File: src/rtl/power_rail_sequencer.sv
// Ordered up/down sequencing of board supply rails with latched PG fault supervision.
// Define PWR_SEQ_PG_FILTER_EN to require PG low across 2 ticks in ON before faulting.
module power_rail_sequencer #(
   parameter int NUM_RAILS     = 4,
   parameter int TICK_DIV      = 80000,
   parameter int STEP_MS       = 10,
   parameter int PG_TIMEOUT_MS = 50
) (
   input  logic                 clk_sys,
   input  logic                 RESET_N,
   input  logic                 powen_sys,
   input  logic [NUM_RAILS-1:0] rail_pg,
   input  logic                 fault_clr,
   output logic [NUM_RAILS-1:0] rail_en,
   output logic                 all_up,
   output logic                 fault,
   output logic [2:0]           fault_rail,
   output logic [2:0]           seq_state
);

   localparam int DLY_MAX = (STEP_MS > PG_TIMEOUT_MS) ? STEP_MS : PG_TIMEOUT_MS;
   localparam int DW      = $clog2(DLY_MAX + 1);
   localparam int TW      = (TICK_DIV > 1) ? $clog2(TICK_DIV) : 1;

   localparam logic [2:0]    LAST     = 3'(NUM_RAILS - 1);
   localparam logic [TW-1:0] DIV_LAST = TW'(TICK_DIV - 1);
   localparam logic [DW-1:0] STEP_C   = DW'(STEP_MS);
   localparam logic [DW-1:0] TO_C     = DW'(PG_TIMEOUT_MS);
   localparam logic [DW-1:0] DLY_C    = DW'(DLY_MAX);

   typedef enum logic [2:0] {
      IDLE     = 3'd0,
      RAMP_UP  = 3'd1,
      DWELL_UP = 3'd2,
      ON       = 3'd3,
      RAMP_DN  = 3'd4,
      FAULT    = 3'd5
   } state_t;

   state_t               state_q, state_d;
   logic [2:0]           idx_q, idx_d;
   logic [NUM_RAILS-1:0] rail_en_q, rail_en_d;
   logic [DW-1:0]        dly_q, dly_d;
   logic [TW-1:0]        div_q, div_d;
   logic [NUM_RAILS-1:0] pg_m_q, pg_m_d;
   logic [NUM_RAILS-1:0] pg_s_q, pg_s_d;
   logic [2:0]           fault_rail_q, fault_rail_d;
   logic                 all_up_q, all_up_d;
   logic                 fault_q, fault_d;
   logic [NUM_RAILS-1:0] flt_q, flt_d;

   logic                 tick;
   logic [NUM_RAILS-1:0] cur;
   logic [NUM_RAILS-1:0] pg_bad;
   logic [2:0]           low_bad;

   assign tick = (div_q == DIV_LAST);
   assign cur  = NUM_RAILS'(1) << idx_q;

   always_comb begin
      pg_m_d = rail_pg;
      pg_s_d = pg_m_q;
      div_d  = tick ? '0 : div_q + TW'(1);
   end

`ifdef PWR_SEQ_PG_FILTER_EN
   // Each rail remembers a low sample at one tick; a second low tick faults.
   always_comb begin
      flt_d = '0;
      if (state_q == ON) begin
         for (int i = 0; i < NUM_RAILS; i++) begin
            if (pg_s_q[i]) flt_d[i] = 1'b0;
            else if (tick) flt_d[i] = 1'b1;
            else flt_d[i] = flt_q[i];
         end
      end
      pg_bad = ~pg_s_q & flt_q & {NUM_RAILS{tick}};
   end
`else
   always_comb begin
      flt_d  = '0;
      pg_bad = ~pg_s_q;
   end
`endif

   always_comb begin
      low_bad = '0;
      for (int i = NUM_RAILS - 1; i >= 0; i--) begin
         if (pg_bad[i]) low_bad = 3'(i);
      end
   end

   always_comb begin
      state_d      = state_q;
      idx_d        = idx_q;
      rail_en_d    = rail_en_q;
      fault_rail_d = fault_rail_q;
      unique case (state_q)
         IDLE: begin
            if (powen_sys) begin
               state_d   = RAMP_UP;
               idx_d     = '0;
               rail_en_d = NUM_RAILS'(1);
            end
         end
         RAMP_UP: begin
            if (dly_q == TO_C) begin
               state_d      = FAULT;
               fault_rail_d = idx_q;
               rail_en_d    = '0;
            end else if (!powen_sys) begin
               state_d   = RAMP_DN;
               rail_en_d = rail_en_q & ~cur;
            end else if (|(pg_s_q & cur)) begin
               state_d = DWELL_UP;
            end
         end
         DWELL_UP: begin
            if (!powen_sys) begin
               state_d   = RAMP_DN;
               rail_en_d = rail_en_q & ~cur;
            end else if (dly_q == STEP_C) begin
               if (idx_q == LAST) begin
                  state_d = ON;
               end else begin
                  state_d   = RAMP_UP;
                  idx_d     = idx_q + 3'd1;
                  rail_en_d = rail_en_q | (cur << 1);
               end
            end
         end
         ON: begin
            if (|pg_bad) begin
               state_d      = FAULT;
               fault_rail_d = low_bad;
               rail_en_d    = '0;
            end else if (!powen_sys) begin
               state_d   = RAMP_DN;
               idx_d     = LAST;
               rail_en_d = rail_en_q & ~(NUM_RAILS'(1) << LAST);
            end
         end
         RAMP_DN: begin
            if (dly_q == STEP_C) begin
               if (idx_q == 3'd0) begin
                  state_d = IDLE;
               end else begin
                  idx_d     = idx_q - 3'd1;
                  rail_en_d = rail_en_q & ~(cur >> 1);
               end
            end
         end
         FAULT: begin
            rail_en_d = '0;
            if (fault_clr && !powen_sys) begin
               state_d      = IDLE;
               idx_d        = '0;
               fault_rail_d = '0;
            end
         end
         default: begin
            state_d   = IDLE;
            idx_d     = '0;
            rail_en_d = '0;
         end
      endcase
   end

   // Dwell/timeout counter restarts on any step; saturates in idle-like states.
   always_comb begin
      if (state_d != state_q || idx_d != idx_q) dly_d = '0;
      else if (tick && dly_q != DLY_C) dly_d = dly_q + DW'(1);
      else dly_d = dly_q;
      all_up_d = (state_d == ON);
      fault_d  = (state_d == FAULT);
   end

   always_ff @(posedge clk_sys) begin
      if (!RESET_N) begin
         state_q      <= IDLE;
         idx_q        <= '0;
         rail_en_q    <= '0;
         dly_q        <= '0;
         div_q        <= '0;
         pg_m_q       <= '0;
         pg_s_q       <= '0;
         fault_rail_q <= '0;
         all_up_q     <= 1'b0;
         fault_q      <= 1'b0;
         flt_q        <= '0;
      end else begin
         state_q      <= state_d;
         idx_q        <= idx_d;
         rail_en_q    <= rail_en_d;
         dly_q        <= dly_d;
         div_q        <= div_d;
         pg_m_q       <= pg_m_d;
         pg_s_q       <= pg_s_d;
         fault_rail_q <= fault_rail_d;
         all_up_q     <= all_up_d;
         fault_q      <= fault_d;
         flt_q        <= flt_d;
      end
   end

   assign rail_en    = rail_en_q;
   assign all_up     = all_up_q;
   assign fault      = fault_q;
   assign fault_rail = fault_rail_q;
   assign seq_state  = state_q;

endmodule

File: config.mk
export PLATFORM = asap7
export DESIGN_NAME = power_rail_sequencer
export DESIGN_NICKNAME = d
export VERILOG_FILES = /design/src/rtl/power_rail_sequencer.sv
export SDC_FILE = /design/constraint.sdc
export NUM_CORES = 1
export LEC_CHECK = 0
export ABC_AREA = 1
export CORE_MARGIN = 2
export CORE_UTILIZATION = 60
export CORNER = BC
export CTS_CLUSTER_DIAMETER = 50
export DETAILED_ROUTE_END_ITERATION = 10
export DONT_BUFFER_PORTS = 1
export GPL_TIMING_DRIVEN = 0
export PLACE_DENSITY = 0.79
export SYNTH_ARGS = -nofsm -noshare
export SYNTH_HDL_FRONTEND = slang
export SYNTH_SLANG_ARGS = --single-unit
File: constraint.sdc
# times in ps, capacitances in fF
create_clock -name clk_sys -period 220 [get_ports clk_sys]
set_input_delay 11 -clock clk_sys [delete_from_list [all_inputs] [get_ports clk_sys]]
set_output_delay 11 -clock clk_sys [all_outputs]
set_load 1 [all_outputs]
# --- After elaboration in Yosys (flattened, before gate mapping) ---
# Index checks and enable logic that the tools add are counted.
# W data, S select, Z words.
classes:
  add_sub_neg: 4
  eq_ne: 24
  shift: 1
  mux: 42
  bitwise: 8
  reduce_logical: 14
op_table:
  columns: ["operator", "count"]
  rows:
  - ["$mux W3", 26]
  - ["$mux W4", 10]
  - ["$pmux W3 S6", 2]
  - ["$pmux W4 S5", 1]
  - ["$add A17 B1 Y17 const B", 1]
  - ["$eq A17 B17 Y1 const B", 1]
  - ["$reduce_and A7 Y1", 2]
  - ["$and A4 B4 Y4", 3]
  - ["$eq A3 B2 Y1 const B", 4]
  - ["$ne A2 B2 Y1 const B", 6]
  - ["$ne A3 B3 Y1 const B", 4]
  - ["$eq A3 B3 Y1 const B", 3]
  - ["$pmux W3 S3", 1]
  - ["$not A4 Y4", 2]
  - ["$reduce_or A4 Y1", 2]
  - ["$add A6 B1 Y6 const B", 1]
  - ["$eq A6 B4 Y1 const B", 1]
  - ["$eq A6 B6 Y1 const B", 1]
  - ["$logic_not A3 Y1", 2]
  - ["$ne A3 B3 Y1", 2]
  - ["$ne A6 B6 Y1 const B", 1]
  - ["$mux W2", 2]
  - ["$not A3 Y4", 1]
  - ["$or A4 B4 Y4", 1]
  - ["11 further kinds", 13]
word_totals:
  reg_bits: 46
  input_bits: 8
  wordCells: 104

# --- Depth between registers and ports, before layout ---
# Gate-level depths: netlist (run 1).
logic_depth:
  depth_word: 10
  ltp_mapped: 13
  mapped_depth_nobuf: 13

# --- Least setup slack after synthesis (run 1) ---
# No wires, ideal clock.
synth_path:
  path_type: "register to register"
  from: "reg dly_q[4]"
  to: "reg dly_q[0]"
  setup_time_ps: 11.7
  arrival_ps: 204.4
  required_time_ps: 208.3
  path_slack_ps: 3.8
  path_stages_with_launch: 12
  path_buffers: 0
  synth_period_minus_slack_ps: 216.2
  cell_sequence: "DFFHQNx1 INVx3 NOR2x1 NAND2x1 NOR2x2 NAND2x2 AND2x2 NOR2x1 OAI21x1 NAND2x1 NAND2x2 NOR3x1"
synth_via:
  elab_chain_cells: 7
  word_cells_on_any_way: 17
synth_lines:
  columns: ["element", "line", "text"]
  rows:
  - ["from (decl)", "43", "logic [DW-1:0] dly_q, dly_d;"]
  - ["from (signal assigned)", "195", "dly_q <= dly_d;"]
  - ["$eq A6 B4 Y1", "122, 144", null]
  - ["$mux W3", "122", "end else if (dly_q == STEP_C) begin"]
  - ["$mux W3", "119", "if (!powen_sys) begin"]
  - ["$pmux W3 S6", "98", "unique case (state_q)"]
  - ["$ne A3 B3 Y1", "171", "if (state_d != state_q || idx_d != idx_q) dly_d = '0;"]
  - ["$logic_or A1 B1 Y1", "171", null]
  - ["$reduce_or A2 Y1 (no line)", null, null]
# Parallel ways exist; a longest one is shown, timed or not.
# A chain may end at the register's enable or synchronous reset.

# --- Final worst setup path (run 1) ---
layout_path:
  from: "reg state_q[2], in the netlist seq_state[2]"
  to: "reg dly_q[4]"
layout_via:
  elab_chain_cells: 7
  word_cells_on_any_way: 23
layout_lines:
  columns: ["element", "line", "text"]
  rows:
  - ["from (decl)", "40", "state_t state_q, state_d;"]
  - ["from (signal assigned)", "192", "state_q <= state_d;"]
  - ["$mux W3", "114", "end else if (|(pg_s_q & cur)) begin"]
  - ["$mux W3", "111", "end else if (!powen_sys) begin"]
  - ["$mux W3", "107", "if (dly_q == TO_C) begin"]
  - ["$pmux W3 S6", "98", null]
  - ["$ne A3 B3 Y1", "171", null]
  - ["$logic_or A1 B1 Y1 *", "171", null]
  - ["$reduce_or A2 Y1 (no line) *", null, null]
# Every way passes the cells marked *; elsewhere a longest branch is shown, timed or not.

==> impl_metrics.ini, run 1 <==
[critical_path]
worst_setup_path_end_kind = flip-flop
critical_path_required_ps = 251
worstSetupPathType = reg2reg
worstPathArrival_ps = 256
cp_max_fo = 6
critPathLaunchType = flip-flop

[timing]
setup_violations = 6
period_minus_slack_ps = 224.8
setup_ws_ps = -4.804
hold_viol_final = 0
final_max_slew_viol_count = 0
rsz0062_at_grt = yes
relSlewSlack = 0.8534
worst_slew_pin_slew_ps = 46.91
fmax_mhz = 4448
fin_crit_sh = 1.022
tns_ps = -20.29
finClkSkew_ps = 4.115

[floorplan]
boundaryPins = 20
start_util = 0.6196
die_h_microns = 12.86
die_x_microns = 12.86
fp-row-count = 32
core_sq_um = 76.05
die_area_sq_um = 165.4

[run_status]
outcome = finished, violations left
violations = negative setup slack

[clock_network]
numClockSinks = 46
cts-htree-levels = 2
clock_latency_ps = 42
cts-buffers-inserted = 5
clk_pin_slew_ps = 33
cts.path.max_buffers = 2
cts_tree = built
root_buffer = BUFx2

[drt]
via_per_inst = 6.273
wire_per_inst_microns = 1.667
dr_wl_m3_microns = 422
wl_m2_microns = 335
wl_m4_microns = 65
drc = 0
firstDrtPassIters = 2
num_vias = 3168
first_iter_violations = 53
ant_nets = 0
finalWirelength_microns = 842

[synth]
postSynthAreaPerCell_sq_um = 0.1215
synth_seq_cells = 46
synth_top_area_share = 0.2847
ys_warn_count = 1
syn-cell-area_sq_um = 47.12
async_flop_share = 0
ys_top_cells_by_area = DFFHQNx1 (28%), NAND2x1 (10%), NOR2x1 (7.2%)
yosysTopAreaCell = DFFHQNx1
syn_inst = 388
synth_cell_type_count = 36
yosysSeqAreaShare = 0.2847
synthFlopType = DFFHQNx1
synth_fp_nets = 396

[finish]
finalNonFillerCells = 505
final_area_sq_um = 54.41
antennaDiodeCount = 0
layout.nets = 448
fillers = 382
area_growth_pct = 15.47
drive_above_1_share = 0.3628

[place]
dp.cells = 452
port_buffers = 0
place_area_sq_um = 48.99
hpwl_microns = 608.8
dpl_worst_slack_ps = -12.75
place.gp.congestion = 0.5735

[power]
cellLeakagePower_nw = 37.55
p_per_area_nw_per_um2 = 11910
max-vdd-ir-drop_uv = 3456

[flow_run]
maxCapViolations = 0

[global_routing]
grt_start_max_net_pins = 15
grt_overflow = 0
grt_first_pass_wirelength_microns = 1363
grt_pass1_vias = 2985
grt_util_all_layers = 0.06200

[min_path]
hold_path.class = in2reg
-- path summary, 6_finish.rpt --
kind                     start   endpoint  slack, ps  cells past startpoint
hold reg to reg      pg_m_q[2]  pg_s_q[2]         33                      1
setup / recovery  seq_state[2]   dly_q[4]         -5                     12
setup reg to reg  seq_state[2]   dly_q[4]         -5                     12
hold / removal      rail_pg[3]  pg_m_q[3]          2                      4
-- cells in the final DEF (no fill, tap or decap), types with 10 or more instances in the layout --
cell type / count
INVx2: 10
OAI21x1: 10
NOR2x2: 11
NAND2x1: 50
NAND3x1: 11
BUFx2: 28
AOI21x1: 15
AND2x2: 17
BUFx3: 28
NOR3x1: 10
NOR2x1: 37
AND3x1: 22
INVx1: 51
NAND2x2: 15
DFFHQNx1: 44
OA21x2: 13
AO21x1: 20
-- per-layer routing --
layer | share of wire | global-route usage | up-vias
M7 | 0 | 0 | -
M6 | 0 | 0 | 0
M5 | 0.021 | 0.01355 | 0
M4 | 0.077 | 0.01923 | 18
M3 | 0.50 | 0.1257 | 106
M2 | 0.40 | 0.1413 | 1720
M1 | - | - | 1324
-- synth_stat cells (3+ instances only) --
library cell and number:
INVx2 7, NAND2x1 55, NAND3x1 12, BUFx3 4, AOI211x1 3, AO21x1 20, XOR2x2 7, BUFx2 5
OR4x1 3, OA211x2 4, NOR2x2 9, AOI21x1 15, AND2x2 17, AND3x1 22, NOR3x1 11, DFFHQNx1 46
NOR2x1 39, OAI21x1 10, OA21x2 13, INVx1 54, NAND2x2 10
-- area by class of cell --
| cell class | count | area, sq um | share of cell area |
|---|---|---|---|
| multi-input combinational | 263 | 29.52 | 0.5426 |
| sequential | 46 | 13.44 | 0.2471 |
| timing repair buffer | 45 | 3.776 | 0.06940 |
| inverter | 65 | 3.266 | 0.06002 |
| tap | 64 | 1.866 | 0.03430 |
| buffer | 14 | 1.764 | 0.03242 |
| clock buffer | 7 | 0.6707 | 0.01233 |
| clock inverter | 1 | 0.1021 | 0.001876 |
-- cell families (layout without fill, tap and decap cells) --
logic type             Yosys count  count (layout)  share of synthesized area
AO/OA/AOI/OAI                   70              70                     0.1637
XOR/XNOR                         8               8                    0.02723
flip-flops                      46              46                     0.2847
AND/OR/NAND/NOR                185             185                     0.4211
buffers and inverters           79             132                     0.1033
-- per-stage QoR --
stage | power [mW] | utilization | hold WS, ps
6_report | 0.6481 | 0.7155 | 1.660
5_1_grt | 0.6663 | 0.7155 | 0.1939
4_1_cts | 0.6403 | 0.6944 | 0.003116
3_5_place_dp | 0.4583 | 0.6442 | 12.11
3_3_place_gp | 0.4575 | 0.6442 | 11.79
2_1_floorplan | 0.4473 | - | 11.01
-- flip-flops by register name, indices dropped and copies added, names as in the netlist, 3 cells and up --
name / count
div_q: 17
dly_q: 6
pg_m_q: 4
pg_s_q: 4
rail_en: 4
fault_rail: 3
idx_q: 3
seq_state: 3
-- critical path, stage by stage, from the launching register on --
cell	delay, ps
DFFHQNx1	42
BUFx12	23
INVx11	7
NOR2x2	11
NAND2x2	18
NOR2x2	14
AOI21x1	15
NOR2x1	14
NOR2x1	11
NAND3x1	8
NAND2x1	15
NAND2x2	17
NOR3x1	12
-- power breakdown --
part / switching (mW) / internal, mW / total [mW] / leakage (nW)
registers: 0.00657 / 0.325 / 0.332 / 7.62
logic: 0.0770 / 0.0578 / 0.135 / 29.4
clock network: 0.110 / 0.0720 / 0.182 / 0.571
total: 0.193 / 0.455 / 0.648 / 37.6
-- what timing repair did --
item                                   in CTS  in global routing
gates cloned                                0                  0
setup endpoints to repair                  13                 26
resized for setup                           8                 14
pin swaps                                  11                 18
endpoints found under the hold margin      14                  4
setup buffers                              16                 10
hold buffers                               17                  2
Power figures use the tool's default switching activity.
==> run 2, diff against run 1 <==
--- a/config.mk
+++ b/config.mk
@@ -11,2 +11,3 @@
 export CORNER = BC
+export CTS_BUF_LIST = BUFx4_ASAP7_75t_R
 export CTS_CLUSTER_DIAMETER = 50
--- a/constraint.sdc
+++ b/constraint.sdc
@@ -4,2 +4,2 @@
 set_output_delay 11 -clock clk_sys [all_outputs]
-set_load 1 [all_outputs]
+set_load 2 [all_outputs]
==> impl_metrics.ini, run 2 (synthesized netlist as in run 1, its figures left out) <==
[run_status]
outcome = finished, violations left
violations = negative setup slack

[floorplan]
die_x_microns = 12.86
die_area_sq_um = 165.4
start_util = 0.6196
fp-row-count = 32
core_sq_um = 76.05
boundaryPins = 20
die_h_microns = 12.86

[finish]
regMostFlops = div_q
final_area_sq_um = 54.19
antennaDiodeCount = 0
post-route-util = 0.7126
multi_input_area_sq_um = 29.34
regArea_sq_um = 13.44
drive_above_1_share = 0.3583
area_growth_pct = 15.01
largest_reg_flops = 17
largest_registers = div_q: 17 flops, dly_q: 6 flops
final_cell_mix = INVx1 (51), NAND2x1 (50), DFFHQNx1 (44)
fillers = 375
layout.nets = 448
finalNonFillerCells = 505
layout_commonest_cell = INVx1

[flow_run]
maxCapViolations = 0

[power]
cellLeakagePower_nw = 37.29
power_frac_seq = 0.512
comb_power_share = 0.207
net-switching-power_mw = 0.1951
p_int_mw = 0.4515
power_mw = 0.6466
swShare = 0.3017
power_frac_clock = 0.281
max-vdd-ir-drop_uv = 3623
p_per_area_nw_per_um2 = 11930

[clock_network]
clk_pin_slew_ps = 22
cts.path.max_buffers = 2
cts-buffers-inserted = 5
cts-htree-levels = 2
numClockSinks = 46
root_buffer = BUFx4
clock_latency_ps = 44
cts_tree = built

[timing]
setup_ws_ps = -1.348
setup_violations = 4
rsz0062_at_grt = yes
final_max_slew_viol_count = 0
relSlewSlack = 0.8531
finalHoldWorstSlack_ps = 5.634
fmax_mhz = 4518
tns_ps = -4.728
hold_viol_final = 0
period_minus_slack_ps = 221.3
finClkSkew_ps = 2.965
fin_crit_sh = 1.006
worst_slew_pin_slew_ps = 47.02

[global_routing]
top_usage_layer = M2
grt_overflow = 0
m2_usage = 0.1417
grt_util_m3 = 0.1269
grt_util_all_layers = 0.06263
grtUsagem4 = 0.02308
grt_start_max_net_pins = 15
grt_pass1_vias = 2966
grt_first_pass_wirelength_microns = 1370

[drt]
first_iter_violations = 64
via_per_inst = 6.317
num_vias = 3190
finalWirelength_microns = 838
ant_nets = 0
firstDrtPassIters = 4
drc = 0
wire_per_inst_microns = 1.659

[critical_path]
worstPathArrival_ps = 255
rrSetupSlack_ps = -1
worstSetupPathType = reg2reg
critical_path_required_ps = 253
cp_max_fo = 7
critPathLaunchType = flip-flop
worst_setup_path_end_kind = flip-flop

[place]
place_area_sq_um = 48.99
port_buffers = 0
dp.cells = 452
dpl_worst_slack_ps = -12.81
hpwl_microns = 608.8
place.gp.congestion = 0.5735

[min_path]
hold_path.class = in2reg
[run 2: layer usage]
layer	wire [microns]	share of wire
M2	329	0.39
M3	425	0.51
M4	67	0.080
M5	16	0.019
M6	0	0
M7	0	0
[run 2: path summary, 6_finish.rpt]
kind                            depth (start not counted)      start   endpoint
worst max-delay path                                   10   idx_q[2]   dly_q[2]
worst max register to register                         10   idx_q[2]   dly_q[2]
worst min-delay path                                    4    RESET_N   div_q[4]
worst min register to register                          1  pg_m_q[2]  pg_s_q[2]
[run 2: power by group through the flow]
| stage | logic (mW) | clock network, mW | registers, mW |
|---|---|---|---|
| 6_report | 0.134 | 0.181 | 0.331 |
| 5_1_grt | 0.139 | 0.194 | 0.331 |
| 4_1_cts | 0.128 | 0.182 | 0.331 |
| 3_5_place_dp | 0.116 | 0 | 0.344 |
| 3_3_place_gp | 0.116 | 0 | 0.344 |
| 2_1_floorplan | 0.106 | 0 | 0.343 |
[run 2: worst max-delay path, cell delays in order, from the launching register on]
cell and delay (ps):
DFFHQNx1 38, BUFx2 24, INVx1 22, NOR3x1 14, NOR2x1 15, NAND2x1 14
OAI21x1 9, AOI21x1 15, XOR2x2 30, NAND2x2 15, NOR3x1 12
[run 2: final cells by class]
class | count | area share
clock inverters | 2 | 0.002959
repair buffers | 45 | 0.06914
multi-input cells | 263 | 0.5413
flip-flops and latches | 46 | 0.2481
clock buffers | 6 | 0.01130
well taps | 64 | 0.03444
inverters | 65 | 0.06026
plain buffers | 14 | 0.03255
[run 2: what timing repair did]
| action | CTS | global route |
|---|---|---|
| hold endpoints to repair | 14 | 3 |
| hold buffers | 19 | 2 |
| pin swaps | 10 | 16 |
| gates resized for setup | 8 | 12 |
| setup buffers | 15 | 9 |
| endpoints found under the setup margin | 10 | 23 |
| gates cloned | 0 | 0 |
==> run 3, diff against run 2 <==
--- a/config.mk
+++ b/config.mk
@@ -11,3 +11,2 @@
 export CORNER = BC
-export CTS_BUF_LIST = BUFx4_ASAP7_75t_R
 export CTS_CLUSTER_DIAMETER = 50
--- a/constraint.sdc
+++ b/constraint.sdc
@@ -4,2 +4,2 @@
 set_output_delay 11 -clock clk_sys [all_outputs]
-set_load 2 [all_outputs]
+set_load 5 [all_outputs]
==> impl_metrics.ini, run 3 (synthesized netlist as in run 1, its figures left out) <==
[place]
port_buffers = 0
hpwl_microns = 608.8
dp.cells = 452
place.gp.congestion = 0.5735

[flow_run]
maxCapViolations = 0

[floorplan]
die_x_microns = 12.86
die_area_sq_um = 165.4
core_sq_um = 76.05
start_util = 0.6196
die_h_microns = 12.86
boundaryPins = 20
fp-row-count = 32

[finish]
final_cell_mix = INVx1 (52), NAND2x1 (50), DFFHQNx1 (44)
antennaDiodeCount = 0
layout_commonest_cell = INVx1
largest_registers = div_q: 17 flops, dly_q: 6 flops
area_growth_pct = 15.47
regMostFlops = div_q
layout.nets = 449
largest_reg_flops = 17
finalNonFillerCells = 506
post-route-util = 0.7155
drive_above_1_share = 0.3597

[clock_network]
cts-buffers-inserted = 5
cts_tree = built
cts-htree-levels = 2
cts.path.max_buffers = 2
clock_latency_ps = 43
clk_pin_slew_ps = 33
root_buffer = BUFx2
numClockSinks = 46

[power]
cellLeakagePower_nw = 37.69
max-vdd-ir-drop_uv = 3385
net-switching-power_mw = 0.2002
comb_power_share = 0.215
p_per_area_nw_per_um2 = 12030
power_frac_clock = 0.278
swShare = 0.3058
power_frac_seq = 0.507
p_int_mw = 0.4543

[drt]
firstDrtPassIters = 3
via_per_inst = 6.245
first_iter_violations = 50
finalWirelength_microns = 839
wire_per_inst_microns = 1.658
ant_nets = 0
drc = 0
num_vias = 3160

[timing]
relSlewSlack = 0.8535
hold_viol_final = 0
fmax_mhz = 4422
rsz0062_at_grt = yes
finalHoldWorstSlack_ps = 1.596
fin_crit_sh = 1.028
finClkSkew_ps = 4.017
tns_ps = -29.47
setup_violations = 6
setup_ws_ps = -6.142
worst_slew_pin_slew_ps = 46.88
period_minus_slack_ps = 226.1
final_max_slew_viol_count = 0

[min_path]
hold_path.class = in2reg

[critical_path]
critPathLaunchType = flip-flop
worst_setup_path_end_kind = flip-flop
worstSetupPathType = reg2reg
critical_path_required_ps = 251
cp_max_fo = 6
worstPathArrival_ps = 257

[global_routing]
grt_util_all_layers = 0.06154
grt_start_max_net_pins = 15
grt_overflow = 0
grt_pass1_vias = 2969
grt_first_pass_wirelength_microns = 1354

[run_status]
outcome = finished, violations left
violations = negative setup slack
[run 3: cell count changes in the layout (fill, tap and decap cells not counted)]
cell	delta
BUFx6f	+1
NOR2x2	+1
BUFx12	+1
NOR2x1	-1
BUFx3	+2
BUFx2	+4
INVx2	-2
INVx1	+1
BUFx4	-6
[run 3: power by group through the flow]
stage	combinational [mW]	sequential (mW)	clock, mW
after detailed placement	0.122	0.344	0
after CTS	0.135	0.332	0.183
after floorplan	0.112	0.343	0
after global routing	0.146	0.332	0.194
final	0.141	0.332	0.182
after global placement	0.121	0.344	0
[run 3: worst paths after layout]
kind / start / end / slack, ps / cells after the start
setup / recovery: seq_state[2] / dly_q[4] / -6 / 12
hold / removal: rail_pg[3] / pg_m_q[3] / 2 / 4
setup reg to reg: seq_state[2] / dly_q[4] / -6 / 12
hold reg to reg: pg_m_q[2] / pg_s_q[2] / 33 / 1
[run 3: repair_timing]
action                                 in CTS  in global routing
setup endpoints to repair                  13                 26
setup buffers                              15                 12
pin swaps                                  13                 14
hold buffers                               17                  2
gates resized for setup                    11                 10
endpoints found under the hold margin      14                  4
[run 3: critical path, cell delays in order (launching register included)]
cell and delay, ps:
DFFHQNx1 42, BUFx12 23, INVx11 8, NOR2x2 12
NAND2x2 18, NOR2x2 14, AOI21x1 15, NOR2x1 14
NOR2x1 11, NAND3x1 8, NAND2x1 14, NAND2x2 17
NOR3x1 12
[run 3: through the flow]
stage	power (mW)	worst slack, ps	instance area, sq um
CTS	0.6504	-3.869	52.84
detailed placement	0.4659	-12.99	48.99
floorplan	0.4549	3.842	47.12
global route	0.6722	-14.80	54.41
global placement	0.4651	-12.25	48.99
finish	0.6545	-6.142	54.41
[run 3: area by class of cell]
type / count / area [sq um]
fill: 381 / 21.64
tap: 64 / 1.866
clock buffer: 7 / 0.6707
inverter: 65 / 3.251
clock inverter: 1 / 0.1021
buffer: 14 / 1.823
multi-input combinational: 263 / 29.39
sequential: 46 / 13.44
timing repair buffer: 46 / 3.864
[run 3: metal layers]
metal | routed length, microns | global-route usage | vias to the layer above
M7 | 0 | 0 | -
M6 | 0 | 0 | 0
M5 | 19 | 0.01379 | 0
M1 | - | - | 1327
M2 | 335 | 0.1411 | 1689
M4 | 66 | 0.01947 | 22
M3 | 417 | 0.1235 | 122
